[src/rtl/bist_pkg.sv]
// Shared constants for the ALU BIST stimulus generator: FSM encodings,
// LFSR geometry and the bit slices that feed the CUT operands and opcode.
package bist_pkg;

    localparam int LFSR_W = 16;

    // Taps at bits 15, 13, 12 and 10 give a maximal-length sequence (period 65535).
    localparam logic [LFSR_W-1:0] LFSR_TAPS = 16'hB400;

    localparam int PAT_A_LSB  = 0;
    localparam int PAT_A_MSB  = 7;
    localparam int PAT_B_LSB  = 8;
    localparam int PAT_B_MSB  = 15;
    localparam int PAT_OP_LSB = 11;
    localparam int PAT_OP_MSB = 13;

    localparam logic [2:0] ST_IDLE    = 3'd0;
    localparam logic [2:0] ST_CLEAR   = 3'd1;
    localparam logic [2:0] ST_RUN     = 3'd2;
    localparam logic [2:0] ST_CAPTURE = 3'd3;
    localparam logic [2:0] ST_DONE    = 3'd4;

    function automatic logic [LFSR_W-1:0] lfsr_next(input logic [LFSR_W-1:0] cur);
        return {cur[LFSR_W-2:0], ^(cur & LFSR_TAPS)};
    endfunction

endpackage

[src/rtl/bist_lfsr16.sv]
// 16-bit Fibonacci LFSR with synchronous load; load has priority over advance.
module bist_lfsr16
    import bist_pkg::*;
#(
    parameter logic [LFSR_W-1:0] SEED = 16'hACE1
) (
    input  logic              clk,
    input  logic              reset,
    input  logic              load,
    input  logic [LFSR_W-1:0] load_val,
    input  logic              advance,
    output logic [LFSR_W-1:0] q
);

    logic [LFSR_W-1:0] lfsr_d;
    logic [LFSR_W-1:0] lfsr_q;

    always_comb begin
        lfsr_d = lfsr_q;
        if (load) begin
            lfsr_d = load_val;
        end else if (advance) begin
            lfsr_d = lfsr_next(lfsr_q);
        end
    end

    always_ff @(posedge clk or posedge reset) begin
        if (reset) begin
            lfsr_q <= SEED;
        end else begin
            lfsr_q <= lfsr_d;
        end
    end

    assign q = lfsr_q;

endmodule

[src/rtl/bist_pattern_gen.sv]
// Sequences one BIST run: clear the signature analyzer, apply NUM_PATTERNS
// pseudo-random vectors to the ALU under test, strobe the signature, report done.
module bist_pattern_gen
    import bist_pkg::*;
#(
    parameter int                NUM_PATTERNS = 255,
    parameter logic [LFSR_W-1:0] SEED         = 16'hACE1,
    parameter int                CNT_W        = 16
) (
    input  logic              clk,
    input  logic              reset,
    input  logic              start,
    input  logic              abort,
    input  logic [LFSR_W-1:0] seed_in,
    output logic [7:0]        pat_a,
    output logic [7:0]        pat_b,
    output logic [2:0]        pat_op,
    output logic              pat_valid,
    output logic              sa_clear,
    output logic              sig_capture,
    output logic              busy,
    output logic              done,
    output logic [CNT_W-1:0]  pattern_count
);

    if (NUM_PATTERNS < 1 || longint'(NUM_PATTERNS) > ((longint'(1) << CNT_W) - 1)) begin : g_bad_params
        $error("bist_pattern_gen: NUM_PATTERNS must lie in 1..2^CNT_W-1");
    end

    localparam logic [CNT_W-1:0] LAST_COUNT = CNT_W'(NUM_PATTERNS);

    logic [2:0]        state_d;
    logic [2:0]        state_q;
    logic [CNT_W-1:0]  count_d;
    logic [CNT_W-1:0]  count_q;
    logic [LFSR_W-1:0] last_d;
    logic [LFSR_W-1:0] last_q;
    logic              lfsr_load;
    logic              lfsr_advance;
    logic [LFSR_W-1:0] lfsr_seed;
    logic [LFSR_W-1:0] lfsr_val;
    logic [LFSR_W-1:0] vec;

    // An all-zero seed would lock the LFSR, so fall back to the built-in seed.
    assign lfsr_seed = (seed_in == '0) ? SEED : seed_in;

    bist_lfsr16 #(
        .SEED (SEED)
    ) u_lfsr (
        .clk      (clk),
        .reset    (reset),
        .load     (lfsr_load),
        .load_val (lfsr_seed),
        .advance  (lfsr_advance),
        .q        (lfsr_val)
    );

    always_comb begin
        state_d      = state_q;
        count_d      = count_q;
        last_d       = last_q;
        lfsr_load    = 1'b0;
        lfsr_advance = 1'b0;
        case (state_q)
            ST_IDLE, ST_DONE: begin
                if (abort) begin
                    state_d = ST_IDLE;
                end else if (start) begin
                    state_d   = ST_CLEAR;
                    count_d   = '0;
                    lfsr_load = 1'b1;
                end
            end
            ST_CLEAR: begin
                count_d = '0;
                state_d = abort ? ST_IDLE : ST_RUN;
            end
            ST_RUN: begin
                // The vector on the pins this cycle counts even if abort arrives with it.
                count_d      = count_q + CNT_W'(1);
                last_d       = lfsr_val;
                lfsr_advance = 1'b1;
                if (abort) begin
                    state_d = ST_IDLE;
                end else if (count_d == LAST_COUNT) begin
                    state_d = ST_CAPTURE;
                end
            end
            ST_CAPTURE: begin
                state_d = abort ? ST_IDLE : ST_DONE;
            end
            default: begin
                state_d = ST_IDLE;
            end
        endcase
    end

    always_ff @(posedge clk or posedge reset) begin
        if (reset) begin
            state_q <= ST_IDLE;
            count_q <= '0;
            last_q  <= '0;
        end else begin
            state_q <= state_d;
            count_q <= count_d;
            last_q  <= last_d;
        end
    end

    always_comb begin
        vec = '0;
        if (state_q == ST_RUN) begin
            vec = lfsr_val;
        end else if (state_q == ST_CAPTURE || state_q == ST_DONE) begin
            vec = last_q;
        end
    end

    assign pat_a         = vec[PAT_A_MSB:PAT_A_LSB];
    assign pat_b         = vec[PAT_B_MSB:PAT_B_LSB];
    assign pat_op        = vec[PAT_OP_MSB:PAT_OP_LSB];
    assign pat_valid     = (state_q == ST_RUN);
    assign sa_clear      = (state_q == ST_CLEAR);
    assign sig_capture   = (state_q == ST_CAPTURE);
    assign busy          = (state_q == ST_CLEAR) || (state_q == ST_RUN) || (state_q == ST_CAPTURE);
    assign done          = (state_q == ST_DONE);
    assign pattern_count = count_q;

endmodule
[config.mk]
export PLATFORM = asap7
export DESIGN_NAME = bist_pattern_gen
export DESIGN_NICKNAME = d
export VERILOG_FILES = /design/src/rtl/bist_pkg.sv /design/src/rtl/bist_lfsr16.sv /design/src/rtl/bist_pattern_gen.sv
export SDC_FILE = /design/constraint.sdc
export NUM_CORES = 1
export LEC_CHECK = 0
export BUFFER_PORTS_ARGS = -buffer_cell BUFx4_ASAP7_75t_R
export CAP_MARGIN = 20
export CORE_ASPECT_RATIO = 0.8
export CORE_MARGIN = 1
export CORE_UTILIZATION = 50
export CORNER = BC
export DETAILED_ROUTE_END_ITERATION = 10
export GPL_ROUTABILITY_DRIVEN = 0
export PLACE_DENSITY = 0.71
export SLEW_MARGIN = 30
export SYNTH_ARGS = -nofsm -noshare
export SYNTH_HDL_FRONTEND = slang
export SYNTH_HIERARCHICAL = 1
export SYNTH_MINIMUM_KEEP_SIZE = 0
export SYNTH_SLANG_ARGS = --single-unit
[constraint.sdc]
# times in ps, capacitances in fF
create_clock -name clk -period 300 [get_ports clk]
set_clock_uncertainty 20 [all_clocks]
set_input_delay 90 -clock clk [delete_from_list [all_inputs] [get_ports clk]]
set_output_delay 90 -clock clk [all_outputs]
set_load 1 [all_outputs]
==> results of run 1 <==
==> what timing repair did <==
item,4_1_cts,5_1_grt
gates cloned,2,1
hold endpoints to repair,0,0
gates resized for setup,12,2
endpoints found under the setup margin,19,28
pin swaps,2,1
setup buffers,4,0
==> registers in the layout, summed over array words and instances, names as in the netlist <==
signal         flops
last_q            16
u_lfsr/q          16
state_q            3
pattern_count     16
==> cell type report <==
type	count	share of cell area, %
flip-flops and latches	51	34.98
multi-input cells	200	38.01
tie cells	51	4.036
clock inverters	1	0.1583
repair buffers	74	13.80
inverters	56	4.563
clock buffers	7	1.293
well taps	60	3.165
==> cell usage in the layout (no fill, tap or decap), types with 3 or more instances in the layout <==
| master | synthesis | final |
|---|---|---|
| DFFASRHQNx1 | 51 | 51 |
| AOI21x1 | 5 | 5 |
| AO22x2 | 0 | 3 |
| OR2x2 | 30 | 29 |
| AO21x1 | 18 | 18 |
| OR4x1 | 7 | 7 |
| OAI21x1 | 12 | 12 |
| INVx1 | 54 | 54 |
| OR5x1 | 4 | 4 |
| NAND2x1 | 22 | 22 |
| TIEHIx1 | 2 | 51 |
| AO21x2 | 13 | 13 |
| BUFx3 | 4 | 11 |
| OA21x2 | 25 | 25 |
| OA211x2 | 15 | 15 |
| BUFx4 | 0 | 56 |
| BUFx2 | 14 | 6 |
| AO22x1 | 16 | 13 |
| OR3x1 | 14 | 14 |
| BUFx4f | 1 | 4 |
==> stage by stage <==
| stage | instances | hold slack, ps | power, W | utilization (%) | TNS, ps |
|---|---|---|---|---|---|
| floorplan | 380 | 20.73 | 0.0007963 | - | 0 |
| global placement | 486 | 22.31 | 0.0008799 | 62.87 | 0 |
| detailed placement | 486 | 23.65 | 0.0008849 | 62.87 | 0 |
| CTS | 500 | 24.17 | 0.001035 | 64.88 | -211.5 |
| global route | 500 | 25.35 | 0.001073 | 65.14 | -398.4 |
| finish | 500 | 23.87 | 0.001037 | 65.14 | -290.0 |
==> metal layers <==
layer	global-route usage [%]	part of all wire, %
M7	0	0
M6	0	0
M5	1.981	2.8
M4	2.785	10
M3	15.59	46
M2	21.85	40
==> worst register-to-register path, stage by stage, from the launching register on <==
cell and delay, ps:
DFFASRHQNx1 55, INVx1 13, OR3x1 28, INVx3 12, BUFx3 16, BUFx3 12
BUFx4 37, NOR3x2 48, AO21x1 22, OA21x2 17
==> cells by family after synthesis <==
family | after synthesis
AO/OA/AOI/OAI | 105
XOR/XNOR | 3
buffers and inverters | 79
flip-flops | 51
other | 2
AND/OR/NAND/NOR | 91
==> how the worst max path moves through the flow <==
stage                           startpoint   endpoint  cells after the start
finish              state_q[1]$_DFFE_PP0P_   pat_b[3]                      5
global route        state_q[1]$_DFFE_PP0P_   pat_b[3]                      5
CTS                 state_q[1]$_DFFE_PP0P_   pat_b[3]                      5
detailed placement  state_q[0]$_DFFE_PP0P_   pat_b[3]                      6
global placement    state_q[0]$_DFFE_PP0P_  pat_op[0]                      6
floorplan           state_q[2]$_DFFE_PP0P_  pat_op[0]                      7
==> report_power, final <==
part,switching [W],internal [W]
Combinational,0.000215,0.000273
Sequential,0.0000552,0.000353
Clock,0.0000853,0.0000553
==> run summary, run 1 <==
Worst reg2reg setup slack = 20 ps
Area grow syn2layout = 24.01%
Final hold vios = 0
Xor and xnor area share after synthesis = 1.112%
Die Y = 10.44 um
I/O pins = 60
Fmax = 3144 MHz
Fin nets = 459
Hold buffer count at cts = 0
H-tree depth = 2
Dominant cells by area after synthesis = DFFASRHQNx1, OR2x2, OA21x2
Global-route wire length before repair = 1474 um
Arrival @ worst endpoint = 208 ps
Rows = 30
M2 wire length = 374 um
WP buf/inv = 1
CP Capture Type = output port
RSZ-0062 raised after global routing = yes
Total gr overflow = 0
Starting DRC count in detailed routing = 90
Synth Instances = 331
Commonest cells in the netlist = INVx1, DFFASRHQNx1, OR2x2
Worst path max stage delay = 56 ps
Largest net degree at the start of global routing = 36
Reg area = 19.33 um2
Worst Hold Launch = pattern_count[15]$_DFFE_PP0P_
Diode count = 0
CTS Buf Count = 5
Tot GR Track Use = 8.592%
Vias in the first global route = 3027
Max_slew headroom = 61.31%
Simple-gate share of the synthesized area = 19.20%
Main synth FF type = DFFASRHQNx1
Register area share after synthesis = 43.38%
Die area = 131.1 um2
CP cell instances = NAND2x1 -> NOR2x1 -> OR2x6 -> AO22x2 -> BUFx4
Synthesized area per cell = 0.1347 um2
Worst-Margin Slew = 123.8 ps
Final Cycle Share = 106.0%
Clk sinks = 51
Maxcap violations = 0
CTS tree = done
Hold Path Stages = 1
DR WL M3 = 429 um
Synth async-reset ratio = 100.0%
M4 WL = 95 um
Via count = 3377
Port bufs = 59
Area taken by multi-input logic gates = 21.01 um2
Placed Area = 53.35 um2
PwrDens = 18770 nW/um2
Netlist cell types = 34
Yosys top cell area share = 43.38%
Later-pin clock latency in the skew report = 44 ps
Pre-CTS WS = 19.06 ps
Min-Delay Endpoint = pattern_count[15]$_DFFE_PP0P_
Routed Antenna Nets = 0
Adder-cell share of the synthesized area = 0%
Setup violators final = 19
Hold Crit Class = register to register
Worst path slowest cell = DFFASRHQNx1
PnR worst setup slack = -18.06 ps
Synth Cell Area = 44.57 um2
Run status = finished with violations
Yosys warnings = 33
Complex-gate fraction of the synthesized area = 25.84%
Violated checks = negative setup slack
Layout fillers = 498
Share of cells above drive strength 1 = 41.14%
Crit path max-delay family = simple AND/OR/NAND/NOR gates
Crit Path Class = register to output port
FF-to-FF path depth = 9
CP max FO = 16
Yosys reg bits = 51
Initial core utilization = 52.53%
Fin crit period = 318.1 ps
Slew Limit Fails = 0
Clock buffer depth = 2
Drt drc = 0
Top-count cell post-synth = INVx1
Clock-pin transition on the worst setup and hold timing paths = 36 ps
CP Data Required Time = 190 ps
R2R Path Start = state_q[0]$_DFFE_PP0P_
Total routed wirelength = 927 um
Dominant cell type by area after synthesis = DFFASRHQNx1
Die width = 12.56 um
Core box area = 84.86 um2
Hpwl dp = 651.1 um
Root Buffer = BUFx2
Critical Path Source Type = register
Leakage = 29.95 nW
Worst vdd ir = 6.802 mV
Post-route cell area = 55.27 um2
Largest family of logic cells by synthesized area = compound AO/OA/AOI/OAI gates
Initial DRT Pass Iterations = 3
Post-DR wirelength/cell = 1.854 um
Vias per cell = 6.754
R2r endpoint = pattern_count[8]$_DFFE_PP0P_
No activity file was read; power rests on OpenSTA's default activity.
==> run 2, diff against run 1 <==
Settings changed: CAP_MARGIN 20 to unset, CORE_MARGIN 1 to 3, PLACE_DENSITY 0.71 to 0.84.
==> run summary, run 2 (same netlist as run 1, synthesis figures left out) <==
Die width = 16.56 um (+32%)
Pint = 0.0006657 W (-2.3%)
Crit Path Class = register to output port
Diode count = 0 (unchanged)
Fin nets = 458 (-0.22%)
Fmax = 3222 MHz (+2.5%)
Commonest non-fill, non-tap cell in the layout = INVx1
Violated checks = negative setup slack
Total power = 0.001026 W (-1.1%)
Switch share = 35.08% (+0.77 points)
Switch Pwr = 0.0003598 W (+1.1%)
Hold Crit Class = register to register
Arrival @ worst endpoint = 200 ps (-8 ps)
Global-route wire length before repair = 1597 um (+8.3%)
Area grow syn2layout = 24.57%
Tot GR Track Use = 5.099% (-3.5 points)
Worst path slowest cell = DFFASRHQNx1
Worst path max stage delay = 55 ps (about the same)
RSZ-0062 raised after global routing = yes
PnR worst setup slack = -10.36 ps (+7.699 ps)
Routed Antenna Nets = 0 (unchanged)
Clk sinks = 51 (unchanged)
Commonest cells after routing, fill and taps aside = INVx1, DFFASRHQNx1, TIEHIx1, BUFx4, OR2x2
Final Cycle Share = 103.5% (-2.6 points)
Slew Limit Fails = 0 (unchanged)
Root Buffer = BUFx2
Initial DRT Pass Iterations = 3 (unchanged)
CP cell instances = BUFx3 -> OR3x2 -> INVx4 -> AO22x2 -> BUFx4f
Pre-CTS WS = 16.85 ps (-2.211 ps)
Maxcap violations = 0 (unchanged)
Vias per cell = 6.787 (+0.49%)
Setup violators final = 20 (+1)
Final hold vios = 0 (unchanged)
Worst-Margin Slew = 116.3 ps (-7.532 ps)
Critical Path Source Type = register
Clock buffer depth = 2 (unchanged)
CP Capture Type = output port
Total routed wirelength = 1025 um (+11%)
Hpwl dp = 762.3 um (+17%)
Core box area = 85.29 um2 (+0.52%)
Combinational Power Share = 49.6% (+2.5 points)
Clock-pin transition on the worst setup and hold timing paths = 32 ps (-4 ps)
Clock Power Share = 10.5% (-3.1 points)
Die area = 239.1 um2 (+82%)
Fin crit period = 310.4 ps (-7.699 ps)
Rows = 30 (unchanged)
Share of cells above drive strength 1 = 44.06% (+2.9 points)
Vias in the first global route = 3033 (+0.20%)
Largest net degree at the start of global routing = 36 (unchanged)
Post-DR wirelength/cell = 2.058 um (+11%)
Drt drc = 0 (unchanged)
Max_slew headroom = 63.66% (+2.4 points)
Fin Setup TNS = -168.7 ps (+121.3 ps)
PwrDens = 18470 nW/um2 (-1.6%)
CTS Buf Count = 5 (unchanged)
I/O pins = 60 (unchanged)
Port bufs = 59 (unchanged)
CP max FO = 8 (-8)
Leakage = 31.33 nW (+4.6%)
Util after Layout = 65.09% (about the same)
CP Data Required Time = 190 ps (about the same)
H-tree depth = 2 (unchanged)
Initial core utilization = 52.26% (-0.27 points)
CTS tree = done
Die Y = 14.44 um (+38%)
Sequential fraction of design power = 39.9% (+0.6 points)
Later-pin clock latency in the skew report = 42 ps (-3 ps)
Total gr overflow = 0 (unchanged)
Via count = 3380 (+0.089%)
Worst vdd ir = 6.990 mV (+2.8%)
Run status = finished with violations
Starting DRC count in detailed routing = 69 (-23%)
run 2: changes by cell type in the layout (fill, tap and decap cells not counted), moves of 2 or more:
cell | previous run | this run
BUFx4 | 56 | 39
INVx3 | 1 | 3
BUFx8 | 2 | 0
AO22x1 | 13 | 0
BUFx6f | 1 | 18
AO22x2 | 3 | 16
run 2: final timing paths:
check | start | endpoint | slack (ps) | cells past startpoint
min | pattern_count[15]$_DFFE_PP0P_ | pattern_count[15]$_DFFE_PP0P_ | 24 | 1
min in group asynchronous | reset | last_q[0]$_DFFE_PP0P_ | 52 | 3
max reg2reg | state_q[1]$_DFFE_PP0P_ | pattern_count[14]$_DFFE_PP0P_ | 19 | 8
min reg2reg | pattern_count[15]$_DFFE_PP0P_ | pattern_count[15]$_DFFE_PP0P_ | 24 | 1
max in group asynchronous | reset | u_lfsr/q[11]$_DFFE_PP1P_ | 153 | 2
max | state_q[1]$_DFFE_PP0P_ | pat_op[0] | -10 | 5
run 2: stage by stage:
| stage | hold WS (ps) | area, um2 | instances |
|---|---|---|---|
| floorplan | 20.73 | 46.71 | 380 |
| global placement | 22.12 | 53.11 | 484 |
| detailed placement | 23.09 | 53.11 | 484 |
| CTS | 23.73 | 55.45 | 498 |
| global route | 25.76 | 55.52 | 498 |
| finish | 24.01 | 55.52 | 498 |
run 2: area by class of cell:
class / count / area (um2)
Clock buffer: 6 / 0.4374
Clock inverter: 1 / 0.07290
Fill cell: 476 / 29.77
Inverter: 56 / 2.552
Multi-Input combinational cell: 200 / 21.08
Sequential cell: 51 / 19.33
Tap cell: 60 / 1.750
Tie cell: 51 / 2.231
Timing Repair Buffer: 71 / 7.917
Timing Repair inverter: 2 / 0.1458
run 2: power by group through the flow:
stage	registers, W	clock network (W)	logic, W
6_report	0.000409	0.000107	0.000509
3_5_place_dp	0.000418	0	0.000467
2_1_floorplan	0.000411	0	0.000385
3_3_place_gp	0.000415	0	0.000465
5_1_grt	0.000415	0.000115	0.000529
4_1_cts	0.000410	0.000108	0.000507
run 2: critical path: cells and delay by family, from the launching register on:
kind,cells,cell delay [ps]
compound gates,1,22
buf+inv,3,45
simple gates,1,35
flops,1,55
run 2: per-layer routing:
layer / routed length, um / GRT usage, %
M4: 150 / 2.511
M6: 0 / 0
M2: 375 / 11.45
M3: 449 / 9.248
M5: 49 / 1.716
M7: 0 / 0
run 2: repair_timing:
action,4_1_cts,5_1_grt
gates resized for setup,60,3
pin swaps,22,17
setup buffers,4,0
setup endpoints to repair,20,20
gates cloned,3,0
hold buffers,0,0
==> run 3, diff against run 2 <==
Settings changed: BUFFER_PORTS_ARGS -buffer_cell BUFx4_ASAP7_75t_R to unset, DONT_BUFFER_PORTS set to 1, PLACE_DENSITY 0.84 to 0.78.
==> run summary, run 3 (same netlist as run 1, synthesis figures left out) <==
Run status = finished with violations
Violated checks = negative setup slack
Hpwl dp = 764.6 um (+0.30%)
Fin nets = 399 (-13%)
Rows = 30 (unchanged)
Commonest cells after routing, fill and taps aside = INVx1, DFFASRHQNx1, TIEHIx1, OR2x2, OA21x2
PwrDens = 20720 nW/um2 (+12%)
Diode count = 0 (unchanged)
Later-pin clock latency in the skew report = 43 ps (about the same)
Slew Limit Fails = 0 (unchanged)
Max_slew headroom = 63.58% (-0.084 points)
Setup violators final = 8 (-60%)
Die Y = 14.44 um (unchanged)
Maxcap violations = 0 (unchanged)
Routed Antenna Nets = 0 (unchanged)
Clk sinks = 51 (unchanged)
I/O pins = 60 (unchanged)
Drt drc = 0 (unchanged)
CTS tree = done
Post-DR wirelength/cell = 2.375 um (+15%)
CP max FO = 16 (+8)
Commonest non-fill, non-tap cell in the layout = INVx1
Global-route wire length before repair = 1595 um (-0.13%)
Root Buffer = BUFx2
Vias in the first global route = 2912 (-4.0%)
CP cell instances = NAND2x1 -> NOR2x1 -> OR2x6 -> AO22x1
Crit Path Class = register to output port
Reg area = 19.33 um2 (unchanged)
Initial core utilization = 52.26% (unchanged)
Die width = 16.56 um (unchanged)
R2R Path Start = state_q[0]$_DFFE_PP0P_
Busiest grt layer = M2
Share of cells above drive strength 1 = 33.16% (-11 points)
M2 Use GR = 10.54% (-0.91 points)
FF-to-FF path depth = 8 (unchanged)
Hold Crit Class = primary input to register
Core box area = 85.29 um2 (unchanged)
Initial DRT Pass Iterations = 3 (unchanged)
Vias per cell = 7.270 (+7.1%)
Worst vdd ir = 6.746 mV (-3.5%)
RSZ-0062 raised after global routing = yes
Port bufs = 0 (-100%)
M4 global-route usage = 2.447% (-0.064 points)
Largest net degree at the start of global routing = 36 (unchanged)
Fin crit period = 300.8 ps (-9.554 ps)
Die area = 239.1 um2 (unchanged)
CP Data Required Time = 190 ps (about the same)
Critical Path Source Type = register
Worst path slowest cell = DFFASRHQNx1
Leakage = 24.69 nW (-21%)
Total gr overflow = 0 (unchanged)
R2r endpoint = pattern_count[9]$_DFFE_PP0P_
CTS Buf Count = 5 (unchanged)
PnR worst setup slack = -0.8028 ps (+9.554 ps)
Clock buffer depth = 2 (unchanged)
Worst path max stage delay = 58 ps (+3 ps)
Post-Layout Cell Count = 440 (-12%)
Fmax = 3324 MHz (+3.2%)
Area grow syn2layout = 10.44%
Via count = 3199 (-5.4%)
Min-Delay Endpoint = state_q[2]$_DFFE_PP0P_
Tot GR Track Use = 5.099% (about the same)
Hold Path Stages = 1 (unchanged)
Layout fillers = 467 (-1.9%)
Final hold vios = 0 (unchanged)
Worst-Margin Slew = 116.6 ps (+0.2675 ps)
H-tree depth = 2 (unchanged)
Worst reg2reg setup slack = 52 ps (+32 ps)
Area taken by multi-input logic gates = 20.78 um2 (-1.5%)
Clock-pin transition on the worst setup and hold timing paths = 34 ps (+3 ps)
Util after Layout = 57.71% (-7.4 points)
GR Util M3 = 9.457% (+0.21 points)
Placed cells = 425 (-12%)
CP Capture Type = output port
Arrival @ worst endpoint = 191 ps (-10 ps)
Total routed wirelength = 1045 um (+2.0%)
Worst Hold Launch = abort
Starting DRC count in detailed routing = 65 (-5.8%)
Final Cycle Share = 100.3% (-3.2 points)
==> run 3: cell types whose count changed in the layout (fill, tap and decap cells not counted), moves of 3 or more <==
cell	change
BUFx4f	-3
AO22x1	+8
INVx3	-3
BUFx6f	-17
AO22x2	-8
BUFx4	-38
BUFx12	+3
==> run 3: power breakdown <==
part / switching, W / internal [W] / leakage, nW
logic: 0.000208 / 0.000227 / 18.0
clock network: 0.0000831 / 0.0000911 / 0.902
registers: 0.0000582 / 0.000353 / 5.75
==> run 3: worst max-delay path: cells and delay by family, from the launching register on <==
| kind | cells | cell delay (ps) |
|---|---|---|
| flip-flops | 1 | 58 |
| AND/OR/NAND/NOR | 3 | 61 |
| AO/OA/AOI/OAI | 1 | 25 |
==> run 3: metal layers <==
metal  up-vias  routed length (um)
M1        1146                   -
M6           0                   0
M4          56                 127
M2        1775                 359
M3         222                 469
M5           0                  88
M7           -                   0
==> run 3: how the worst max path moves through the flow <==
| stage | start | end | slack [ps] | cells after the start |
|---|---|---|---|---|
| final | state_q[1]$_DFFE_PP0P_ | pat_a[6] | -0.8 | 4 |
| after global routing | state_q[1]$_DFFE_PP0P_ | pat_a[7] | -11 | 4 |
| after global placement | state_q[2]$_DFFE_PP0P_ | pat_op[2] | 34 | 5 |
| after CTS | state_q[1]$_DFFE_PP0P_ | pat_a[7] | -2 | 4 |
| after detailed placement | state_q[2]$_DFFE_PP0P_ | pat_b[3] | 30 | 5 |
| after floorplan | state_q[2]$_DFFE_PP0P_ | pat_op[0] | 22 | 7 |
==> run 3: area by class of cell <==
cell class	instances	area share [%]
multi-input combinational	199	42.21
sequential	51	39.28
inverter	56	5.124
tie	51	4.532
tap	60	3.555
timing repair buffer	15	3.140
clock buffer	8	2.162
==> run 3: metrics by stage <==
stage	hold WS [ps]	setup WS [ps]	area [um2]	total power, W	setup TNS [ps]
3_5_place_dp	23.64	29.63	47.21	0.0008356	0
2_1_floorplan	20.73	22.03	46.71	0.0007963	0
3_3_place_gp	22.56	34.29	47.21	0.0008293	0
4_1_cts	16.01	-1.526	49.13	0.001021	-5.865
6_report	16.32	-0.8028	49.22	0.001020	-4.836
5_1_grt	13.24	-10.54	49.22	0.001054	-156.1
==> run 3: repair_timing <==
item | in CTS | in global routing
setup buffers | 4 | 1
hold buffers | 0 | 0
endpoints found under the setup margin | 19 | 19
resized for setup | 11 | 0
pin swaps | 2 | 2
cloned | 2 | 0
